File: src/rtl/mult_sequencer.sv
// mult_sequencer: buffers signed operand pairs in a small FIFO and issues them one at a
// time to an external fixed-latency multiplier, holding each product until it is consumed.
module mult_sequencer #(
    parameter int nb    = 32,
    parameter int DEPTH = 4,
    parameter int LAT   = nb + 2
) (
    input  logic                      clk,
    input  logic                      rst_n,
    input  logic                      in_valid,
    output logic                      in_ready,
    input  logic signed [nb-1:0]      in_a,
    input  logic signed [nb-1:0]      in_b,
    output logic                      mul_start,
    output logic signed [nb-1:0]      mul_a,
    output logic signed [nb-1:0]      mul_b,
    input  logic signed [2*nb-1:0]    mul_product,
    output logic                      out_valid,
    input  logic                      out_ready,
    output logic signed [2*nb-1:0]    out_product,
    output logic [$clog2(DEPTH):0]    fifo_level
);
    localparam int AW = (DEPTH > 1) ? $clog2(DEPTH) : 1;
    localparam int LW = $clog2(DEPTH) + 1;
    localparam int CW = $clog2(LAT + 1);

    typedef enum logic [1:0] {IDLE, ISSUE, WAIT, HOLD} state_t;

    state_t               state, next_state;
    logic signed [nb-1:0] mem_a [DEPTH];
    logic signed [nb-1:0] mem_b [DEPTH];
    logic [AW-1:0]        wr_ptr, rd_ptr;
    logic [CW-1:0]        cnt;
    logic                 push, pop, load_ops, capture, hs_out;

    function automatic logic [AW-1:0] ptr_inc(input logic [AW-1:0] p);
        return (p == AW'(DEPTH - 1)) ? '0 : p + AW'(1);
    endfunction

    // Ready depends only on the registered level, so a same-cycle pop never frees a slot early.
    assign in_ready = (fifo_level != LW'(DEPTH));
    assign push     = in_valid && in_ready;

    always_ff @(posedge clk) begin
        if (push) begin
            mem_a[wr_ptr] <= in_a;
            mem_b[wr_ptr] <= in_b;
        end
    end

    always_ff @(posedge clk or negedge rst_n) begin
        if (!rst_n) begin
            wr_ptr     <= '0;
            rd_ptr     <= '0;
            fifo_level <= '0;
        end else begin
            if (push) wr_ptr <= ptr_inc(wr_ptr);
            if (pop)  rd_ptr <= ptr_inc(rd_ptr);
            if (push && !pop)
                fifo_level <= fifo_level + LW'(1);
            else if (pop && !push)
                fifo_level <= fifo_level - LW'(1);
        end
    end

    always_ff @(posedge clk or negedge rst_n) begin
        if (!rst_n) state <= IDLE;
        else        state <= next_state;
    end

    always_comb begin
        next_state = state;
        unique case (state)
            IDLE:  if (fifo_level != '0) next_state = ISSUE;
            ISSUE: next_state = WAIT;
            WAIT:  if (cnt == CW'(LAT - 1)) next_state = HOLD;
            HOLD:  if (out_ready) next_state = (fifo_level != '0) ? ISSUE : IDLE;
            default: next_state = IDLE;
        endcase
    end

    // Operands and the start pulse are registered on entry to ISSUE, so they are valid for
    // exactly the ISSUE cycle; the head is popped as ISSUE is left.
    always_comb begin
        pop      = (state == ISSUE);
        load_ops = (next_state == ISSUE);
        capture  = (state == WAIT) && (cnt == CW'(LAT - 1));
        hs_out   = (state == HOLD) && out_ready;
    end

    always_ff @(posedge clk or negedge rst_n) begin
        if (!rst_n) begin
            mul_start   <= 1'b0;
            mul_a       <= '0;
            mul_b       <= '0;
            cnt         <= '0;
            out_valid   <= 1'b0;
            out_product <= '0;
        end else begin
            mul_start <= load_ops;
            if (load_ops) begin
                mul_a <= mem_a[rd_ptr];
                mul_b <= mem_b[rd_ptr];
            end
            // The edge leaving ISSUE samples mul_start and counts as zero.
            if (state == WAIT) cnt <= cnt + CW'(1);
            else               cnt <= '0;
            if (capture) begin
                out_product <= mul_product;
                out_valid   <= 1'b1;
            end else if (hs_out) begin
                out_valid   <= 1'b0;
            end
        end
    end
endmodule

File: config.mk
export PLATFORM = asap7
export DESIGN_NAME = mult_sequencer
export DESIGN_NICKNAME = d
export VERILOG_FILES = /design/src/rtl/mult_sequencer.sv
export SDC_FILE = /design/constraint.sdc
export NUM_CORES = 1
export LEC_CHECK = 0
export BUFFER_PORTS_ARGS = -buffer_cell BUFx2_ASAP7_75t_R
export CORE_MARGIN = 3
export CORE_UTILIZATION = 53
export CORNER = TC
export DETAILED_ROUTE_END_ITERATION = 10
export PLACE_DENSITY = 0.78
export SETUP_SLACK_MARGIN = 5.0
export SLEW_MARGIN = 20
export SYNTH_ARGS = -nofsm -noshare
export SYNTH_HDL_FRONTEND = slang
export SYNTH_SLANG_ARGS = --single-unit
File: constraint.sdc
# times in ps, capacitances in fF
create_clock -name clk -period 250 [get_ports clk]
set_input_delay 25 -clock clk [delete_from_list [all_inputs] [get_ports clk]]
set_output_delay 25 -clock clk [all_outputs]
set_load 3 [all_outputs]
==> reports/metrics.yaml, run 1 <==
outcome:
  status: "finished with violations"
  violations: "negative setup slack"
finish:
  final_common_cell: "BUFx2"
  final_cell_mix: "700 x BUFx2, 390 x AO21x1, 330 x INVx1"
  n_antenna_cell: 0
  fin_cells: 3184
  drive_gt1_share_pct: 40.7
  syn2layout_area_growth_pct: 38.3
  fin_area_um2: 377
  fin_nets: 3134
sta:
  tns_ps: -5979
  rsz0062_at_grt: "true"
  period_needed_ps: 282
  worst_hold_slack_ps: 3.68
  tightestPinTransition_ps: 205
  fin_crit_sh_pct: 113
  setup_viol: 382
  fin_skew_ps: 9.13
  slew_headroom_pct: 35.8
  hold_viol: 0
  fin_ws_ps: -32.2
  max_freq_ghz: 3.54
  slew_violations: 0
global_routing:
  grt.overflow.total: 0
  grt_start_max_net_pins: 65
  grt_util_all_layers_pct: 12.0
  grt_pass1_wl_um: 12600
  grt_pass1_vias: 21600
worst_setup_path:
  critical_path_class: "register to register"
  crit_family: "buffers and inverters"
  setup.worst_path.start_class: "register"
  cp_slowest_stage_delay_ps: 65
  cpMaxStageDelayCell: "DFFASRHQNx1"
  cp_max_fo: 7
  cp_data_required_time_ps: 321
  end_kind: "register"
  cp.arrival_ps: 353
  critPathBufInv: 4
  cp_cell_sequence: "BUFx3 > AND3x1 > AOI21x1 > BUFx6f > BUFx12f > BUFx12f > AOI21x1 > AO21x1"
clocking:
  clk_latency_ps: 95
  cts_made_buffers: 22
  cts-root-buf: "BUFx8"
  clk_pin_slew_ps: 20
  clock_path_buffers: 3
  cts_sinks: 401
  cts_tree: "done"
  htreeDepth: 1
detailed_routing:
  vias_per_cell: 7.61
  dr_wl_m4_um: 1340
  wl_per_cell_um: 2.82
  drt_iter0_drc: 578
  totalWireLength_um: 8990
  first_pass_iters: 4
  wl_m3_um: 4590
  vias: 24200
  drc: 0
  wl_m2_um: 2560
  ant_nets: 0
place:
  portBuffers: 265
  hpwlAfterDp_um: 4640
  dp_cells: 2576
  gp_congestion: 0.567
  place_area_um2: 303
  dp_slack_ps: -18.4
die:
  ios: 266
  dieHeight_um: 28.7
  start_util_pct: 53.8
  coreArea_um2: 507
  dieArea_um2: 822
  die_x_um: 28.7
  rows: 83
power:
  p_leak_nw: 352
  p_clk_share_pct: 12.4
  switching_share_pct: 37.2
  p_int_mw: 7.11
  vdd_drop_max_mv: 14.2
  p_seq_share_pct: 32.4
  p_comb_share_pct: 55.2
  power.density_nw_per_um2: 30100
  netSwitchingPower_mw: 4.22
logic_synthesis:
  synth_cell_types: 34
  synth.yosys.seq_area_share_pct: 47.6
  synth-main-ff-cell: "DFFHQNx1"
  ys_warn_count: 1
  netlist_instances: 2055
  ys_seq_elements: 401
  async_flop_share_pct: 36.2
  avgSynthCellArea_um2: 0.133
  syn_area_um2: 273
hold_path:
  hold_path_class: "input port to register"
flow_run:
  drv_cap: 0
==> worst min-delay path, cell delays in order <==
cell and delay (ps):
BUFx2 15, BUFx2 19, BUFx2 18, BUFx2 17
AO21x1 21
==> power by group through the flow <==
stage | Combinational, mW | Sequential, mW | Clock [mW]
2_1_floorplan | 4.11 | 3.66 | 0
5_1_grt | 6.46 | 3.70 | 1.45
4_1_cts | 6.07 | 3.65 | 1.40
3_5_place_dp | 4.91 | 3.72 | 0
3_3_place_gp | 4.86 | 3.70 | 0
6_report | 6.26 | 3.67 | 1.41
==> Yosys cell counts (all sizes together), types with 2 or more instances <==
library cell	n	area, um2
DFFASRHQN	145	55.0
AO21	414	36.6
XNOR2	7	1.12
AND3	134	11.7
AND4	2	0.204
OA21	65	6.63
OAI21	2	0.233
OR3	5	0.437
OA211	117	13.6
DFFHQN	256	74.6
NOR2	13	1.14
AND2	5	0.496
XOR2	2	0.321
AOI21	244	28.5
BUF	173	15.1
OR2	4	0.350
AND5	2	0.233
INV	337	14.8
NAND2	123	10.9
==> kinds of logic (layout without fill, tap and decap cells) <==
logic type / count (synthesis) / in the layout / share of synthesized area, %
flip-flops: 401 / 401 / 47.6
AND/OR/NAND/NOR: 289 / 291 / 9.38
other: 1 / 145 / 0.0160
AO/OA/AOI/OAI: 845 / 845 / 31.6
XOR/XNOR: 9 / 9 / 0.530
buffers and inverters: 510 / 1327 / 10.9
==> routing by layer <==
layer,up-vias,global-route usage (%),part of all wire [%]
M2,12800,24.2,28
M6,0,0,0
M3,2453,26.5,51
M1,8536,-,-
M7,-,0,0
M5,2,3.83,5.6
M4,397,3.55,15
==> area by class of cell <==
class / instances / area (um2)
clock buffer: 36 / 8.86
clock inverter: 4 / 0.262
fill: 1963 / 130
inverter: 337 / 14.9
multi-input combinational: 1145 / 114
sequential: 401 / 130
tap: 166 / 4.84
tie: 145 / 6.34
timing repair buffer: 950 / 98.4
==> what timing repair did <==
action	in CTS	in global routing
hold endpoints to repair	365	2
cloned	63	11
hold buffers	434	2
setup buffers	52	22
endpoints found under the setup margin	366	398
pin swaps	177	128
resized for setup	278	72
==> worst paths after layout <==
kind	from	to	slack, ps	cells past startpoint
setup / recovery	fifo_level[2]	mul_b[21]	-32	8
hold / removal	mul_product[53]	out_product[53]	4	5
setup reg to reg	fifo_level[2]	mul_b[21]	-32	8
hold reg to reg	mem_a[3][30]	mem_a[3][30]	64	2
max in group asynchronous	rst_n	mul_b[27]	149	5
min in group asynchronous	rst_n	out_product[36]	4	5
==> state kept, by name, summed over array words and instances, names as in the netlist <==
| register | count |
|---|---|
| mem_b | 128 |
| mem_a | 128 |
| out_valid | 1 |
| mul_b | 32 |
| rd_ptr | 2 |
| cnt | 6 |
| out_product | 64 |
| wr_ptr | 2 |
| mul_a | 32 |
| state | 2 |
| fifo_level | 3 |
| mul_start | 1 |
==> metrics by stage <==
step	total power, mW	utilization, %
after CTS	11.1	73.3
after global placement	8.56	59.8
after detailed placement	8.63	59.8
after global routing	11.6	74.3
after floorplan	7.77	-
final	11.3	74.3
(Power assumes the default switching activity.)
==> inputs of run 2 (changes only) <==
SKIP_LAST_GASP = 1   (was default)
==> reports/metrics.yaml, run 2 (synthesized netlist as in run 1, its figures left out) <==
outcome:
  status: "finished with violations"
  violations: "negative setup slack"
power:
  vdd_drop_max_mv: 14.3
  p_comb_share_pct: 55.2
  p_leak_nw: 351
  netSwitchingPower_mw: 4.22
  power_mw: 11.3
  p_clk_share_pct: 12.4
  p_seq_share_pct: 32.4
  p_int_mw: 7.10
  switching_share_pct: 37.3
  power.density_nw_per_um2: 30100
global_routing:
  grt_pass1_wl_um: 12600
  grt_pass1_vias: 21700
  grt_util_all_layers_pct: 12.0
  grt.overflow.total: 0
  grt_start_max_net_pins: 65
finish:
  drive_gt1_share_pct: 40.7
  final_util_pct: 74.2
  final_cell_mix: "700 x BUFx2, 390 x AO21x1, 330 x INVx1"
  fin_nets: 3133
  final_common_cell: "BUFx2"
  top_regs: "mem_a: 128 flops, mem_b: 128 flops, out_product: 64 flops"
  syn2layout_area_growth_pct: 38.1
  n_antenna_cell: 0
  fin_area_um2: 376
clocking:
  cts-root-buf: "BUFx8"
  htreeDepth: 1
  clk_latency_ps: 95
  clock_path_buffers: 3
  cts_sinks: 401
  cts_tree: "done"
  clk_pin_slew_ps: 21
  cts_made_buffers: 22
sta:
  hold_viol: 0
  fin_crit_sh_pct: 113
  fin_skew_ps: 9.19
  slew_headroom_pct: 35.3
  fin_ws_ps: -32.3
  max_freq_ghz: 3.54
  rsz0062_at_grt: "true"
  tightestPinTransition_ps: 207
  worst_hold_slack_ps: 2.05
  setup_viol: 383
  period_needed_ps: 282
  slew_violations: 0
worst_setup_path:
  reg2regPathDepth: 7
  cp_max_fo: 8
  setup.worst_path.start_class: "register"
  critical_path_class: "register to register"
  end_kind: "register"
  cp_data_required_time_ps: 319
  rr_endpoint: "mul_a[20]"
  r2r-start: "fifo_level[2]"
  reg2reg_slack_ps: -32
  cp.arrival_ps: 352
place:
  dp_slack_ps: -18.4
  hpwlAfterDp_um: 4640
  place_area_um2: 303
  portBuffers: 265
  gp_congestion: 0.567
die:
  dieHeight_um: 28.7
  rows: 83
  dieArea_um2: 822
  coreArea_um2: 507
  start_util_pct: 53.8
  die_x_um: 28.7
  ios: 266
flow_run:
  drv_cap: 0
detailed_routing:
  drc: 0
  ant_nets: 0
  vias_per_cell: 7.63
  totalWireLength_um: 8990
  drt_iter0_drc: 561
  first_pass_iters: 4
  vias: 24300
  wl_per_cell_um: 2.82
hold_path:
  hold_path_class: "input port to async pin"
run 2: cell count changes in the layout (fill, tap and decap cells not counted), sizes merged:
cell,before,now
BUF,986,985
run 2: worst max path at each step:
stage	to	slack, ps	startpoint
after floorplan	mul_a[25]	-2	state[1]
after global placement	mem_b[1][16]	-15	fifo_level[2]
after detailed placement	mem_b[1][15]	-18	fifo_level[2]
after CTS	in_ready	-28	fifo_level[1]
after global routing	in_ready	-36	fifo_level[1]
final	mul_a[20]	-32	fifo_level[2]
run 2: through the flow:
step / std cells / setup TNS, ps
6_report: 3183 / -5994
5_1_grt: 3183 / -7839
4_1_cts: 3163 / -3317
3_5_place_dp: 2576 / -1986
3_3_place_gp: 2576 / -1265
2_1_floorplan: 2199 / -60.3
run 2: layer usage:
metal	GRT usage (%)	vias up	share of wire [%]	wire [um]
M1	-	8534	-	-
M2	24.1	12900	28	2550
M3	26.6	2432	51	4620
M4	3.55	386	15	1330
M5	3.82	4	5.4	487
M6	0	0	0.011	1
M7	0	-	0	0
run 2: power groups by stage:
stage          logic (mW)  registers, mW  clock network (mW)
2_1_floorplan        4.11           3.66                   0
3_3_place_gp         4.86           3.70                   0
3_5_place_dp         4.91           3.72                   0
4_1_cts              6.06           3.65                1.40
5_1_grt              6.44           3.70                1.45
6_report             6.24           3.67                1.41
run 2: final cells by class:
cell class	instances	area, um2
inverters	337	14.9
well taps	166	4.84
flip-flops and latches	401	130
repair buffers	949	97.9
clock buffers	36	8.86
multi-input cells	1145	114
tie cells	145	6.34
clock inverters	4	0.262
fillers	1970	131
run 2: repair_timing:
action                                  CTS  global route
gates resized for setup                 274            68
cloned                                   63            10
setup buffers                            52            21
endpoints found under the setup margin  366           398
hold buffers                            434             2
pin swaps                               155           146
endpoints found under the hold margin   365             2
run 2: worst max-delay path, cell delays in order, from the launching register on:
cell	delay, ps
DFFASRHQNx1	67
BUFx3	27
AND3x1	18
AOI21x1	31
BUFx6f	37
BUFx12f	27
OA21x2	23
AO21x1	20
==> inputs of run 3 (changes only) <==
--- a/config.mk
+++ b/config.mk
@@ -7,2 +7,3 @@
 export LEC_CHECK = 0
+export ABC_AREA = 0
 export BUFFER_PORTS_ARGS = -buffer_cell BUFx2_ASAP7_75t_R
==> constraint.sdc (replaced) <==
# times in ps, capacitances in fF
create_clock -name clk -period 250 [get_ports clk]
set_input_delay 0 -clock clk [delete_from_list [all_inputs] [get_ports clk]]
set_output_delay 0 -clock clk [all_outputs]
set_load 3 [all_outputs]
==> reports/metrics.yaml, run 3 (synthesized netlist as in run 1, its figures left out) <==
outcome:
  status: "finished with violations"
  violations: "negative setup slack"
detailed_routing:
  first_pass_iters: 6
  drt_iter0_drc: 790
  vias: 25400
  ant_nets: 0
  totalWireLength_um: 9470
  wl_per_cell_um: 2.83
  drc: 0
  vias_per_cell: 7.58
power:
  power.density_nw_per_um2: 28900
  vdd_drop_max_mv: 14.0
  power_mw: 11.0
  p_seq_share_pct: 33.3
  p_leak_nw: 344
  p_comb_share_pct: 53.8
  netSwitchingPower_mw: 4.21
  switching_share_pct: 38.1
  p_clk_share_pct: 12.9
  p_int_mw: 6.84
worst_setup_path:
  cp_cell_sequence: "BUFx6f > OA211x2 > OA21x2 > AO21x1"
  critPathBufInv: 1
  reg2reg_slack_ps: -64
  cp.arrival_ps: 395
  r2r-start: "rd_ptr[1]"
  rr_endpoint: "mul_a[20]"
  cp_slowest_stage_delay_ps: 89
  critPathLaunch: "rd_ptr[1]"
  critPathCapture: "mul_a[20]"
  cpMaxStageDelayCell: "OA211x2"
  end_kind: "register"
  cp.depth: 4
  cp_data_required_time_ps: 331
  crit_family: "compound AO/OA/AOI/OAI gates"
  reg2regPathDepth: 4
  critical_path_class: "register to register"
  cp_max_fo: 64
  setup.worst_path.start_class: "register"
finish:
  final_common_cell: "BUFx2"
  fillers: 1914
  seq_area_um2: 130
  final_cell_mix: "900 x BUFx2, 390 x AO21x1, 332 x INVx1"
  multi_input_area_um2: 114
  top_regs: "mem_a: 128 flops, mem_b: 128 flops, out_product: 64 flops"
  n_antenna_cell: 0
  drive_gt1_share_pct: 43.8
  fin_area_um2: 382
  fin_nets: 3302
  syn2layout_area_growth_pct: 40.2
die:
  die_x_um: 28.7
  ios: 266
  dieArea_um2: 822
  dieHeight_um: 28.7
  rows: 83
  start_util_pct: 53.8
  coreArea_um2: 507
sta:
  rsz0062_at_grt: "true"
  max_freq_ghz: 3.18
  worst_hold_slack_ps: 1.02
  period_needed_ps: 314
  tightestPinTransition_ps: 218
  fin_skew_ps: 12.1
  setup_viol: 346
  fin_crit_sh_pct: 126
  fin_ws_ps: -64.0
  slew_headroom_pct: 31.9
  hold_viol: 0
  slew_violations: 0
global_routing:
  grt_start_max_net_pins: 65
  grt.overflow.total: 0
  grt_pass1_vias: 21500
  grt_pass1_wl_um: 12200
  grt_util_all_layers_pct: 11.5
clocking:
  cts_made_buffers: 22
  cts-root-buf: "BUFx8"
  cts_tree: "done"
  cts_sinks: 401
  htreeDepth: 1
  clk_latency_ps: 97
  clk_pin_slew_ps: 36
  clock_path_buffers: 3
place:
  gp_congestion: 0.563
  place_area_um2: 304
  portBuffers: 265
  dp_slack_ps: -9.93
  hpwlAfterDp_um: 4660
hold_path:
  hold_path_class: "input port to register"
flow_run:
  drv_cap: 0
## run 3: changes by cell type in the layout (fill, tap and decap cells not counted), sizes merged
| cell | previous run | this run |
|---|---|---|
| INV | 341 | 345 |
| CKINVDC | 0 | 1 |
| BUF | 985 | 1149 |
## run 3: stage by stage
step	cells	util (%)	TNS, ps
after CTS	3199	71.6	-1944
after floorplan	2199	-	-60.3
after global routing	3352	75.3	-7255
after detailed placement	2584	60.0	-882
after global placement	2584	60.0	-419
final	3352	75.3	-6551
## run 3: power by group through the flow
stage          combinational (mW)  sequential (mW)  clock (mW)
2_1_floorplan                4.11             3.66           0
3_3_place_gp                 4.89             3.70           0
3_5_place_dp                 4.95             3.72           0
4_1_cts                      5.41             3.66        1.41
5_1_grt                      6.14             3.71        1.47
6_report                     5.94             3.67        1.43
## run 3: layout make-up
class                   instances  share of cell area, %
repair buffers               1118                   27.0
well taps                     166                   1.27
clock buffers                  31                   2.22
multi-input cells            1145                   29.7
clock inverters                 9                  0.279
flip-flops and latches        401                   33.9
tie cells                     145                   1.66
inverters                     337                   3.88
## run 3: how the worst min path moves through the flow
stage / start / end / slack [ps] / cells past startpoint
final: mul_product[16] / out_product[16] / 1 / 7
after global routing: mul_product[16] / out_product[16] / -3 / 7
after CTS: mul_product[24] / out_product[24] / -43 / 4
after detailed placement: rst_n / mul_a[29] / 25 / 1
after global placement: mul_product[14] / out_product[14] / 25 / 2
after floorplan: rst_n / cnt[0] / -21 / 0
## run 3: worst min-delay path, delay by kind of cell
| family | cells | cell delay (ps) |
|---|---|---|
| AO/OA/AOI/OAI | 1 | 20 |
| buffers and inverters | 6 | 101 |
## run 3: layer usage
layer	track usage, %	vias to the layer above	wire [um]
M1	-	8872	-
M2	23.7	13300	2590
M3	25.1	2782	4860
M4	3.01	431	1420
M5	3.60	10	595
M6	0	4	3
M7	0	-	10
## run 3: timing repair
| action | 4_1_cts | 5_1_grt |
|---|---|---|
| gates resized for setup | 125 | 121 |
| endpoints found under the setup margin | 305 | 379 |
| cloned | 29 | 28 |
| pin swaps | 21 | 146 |
| endpoints found under the hold margin | 472 | 35 |
| hold buffers | 535 | 100 |
| setup buffers | 11 | 30 |
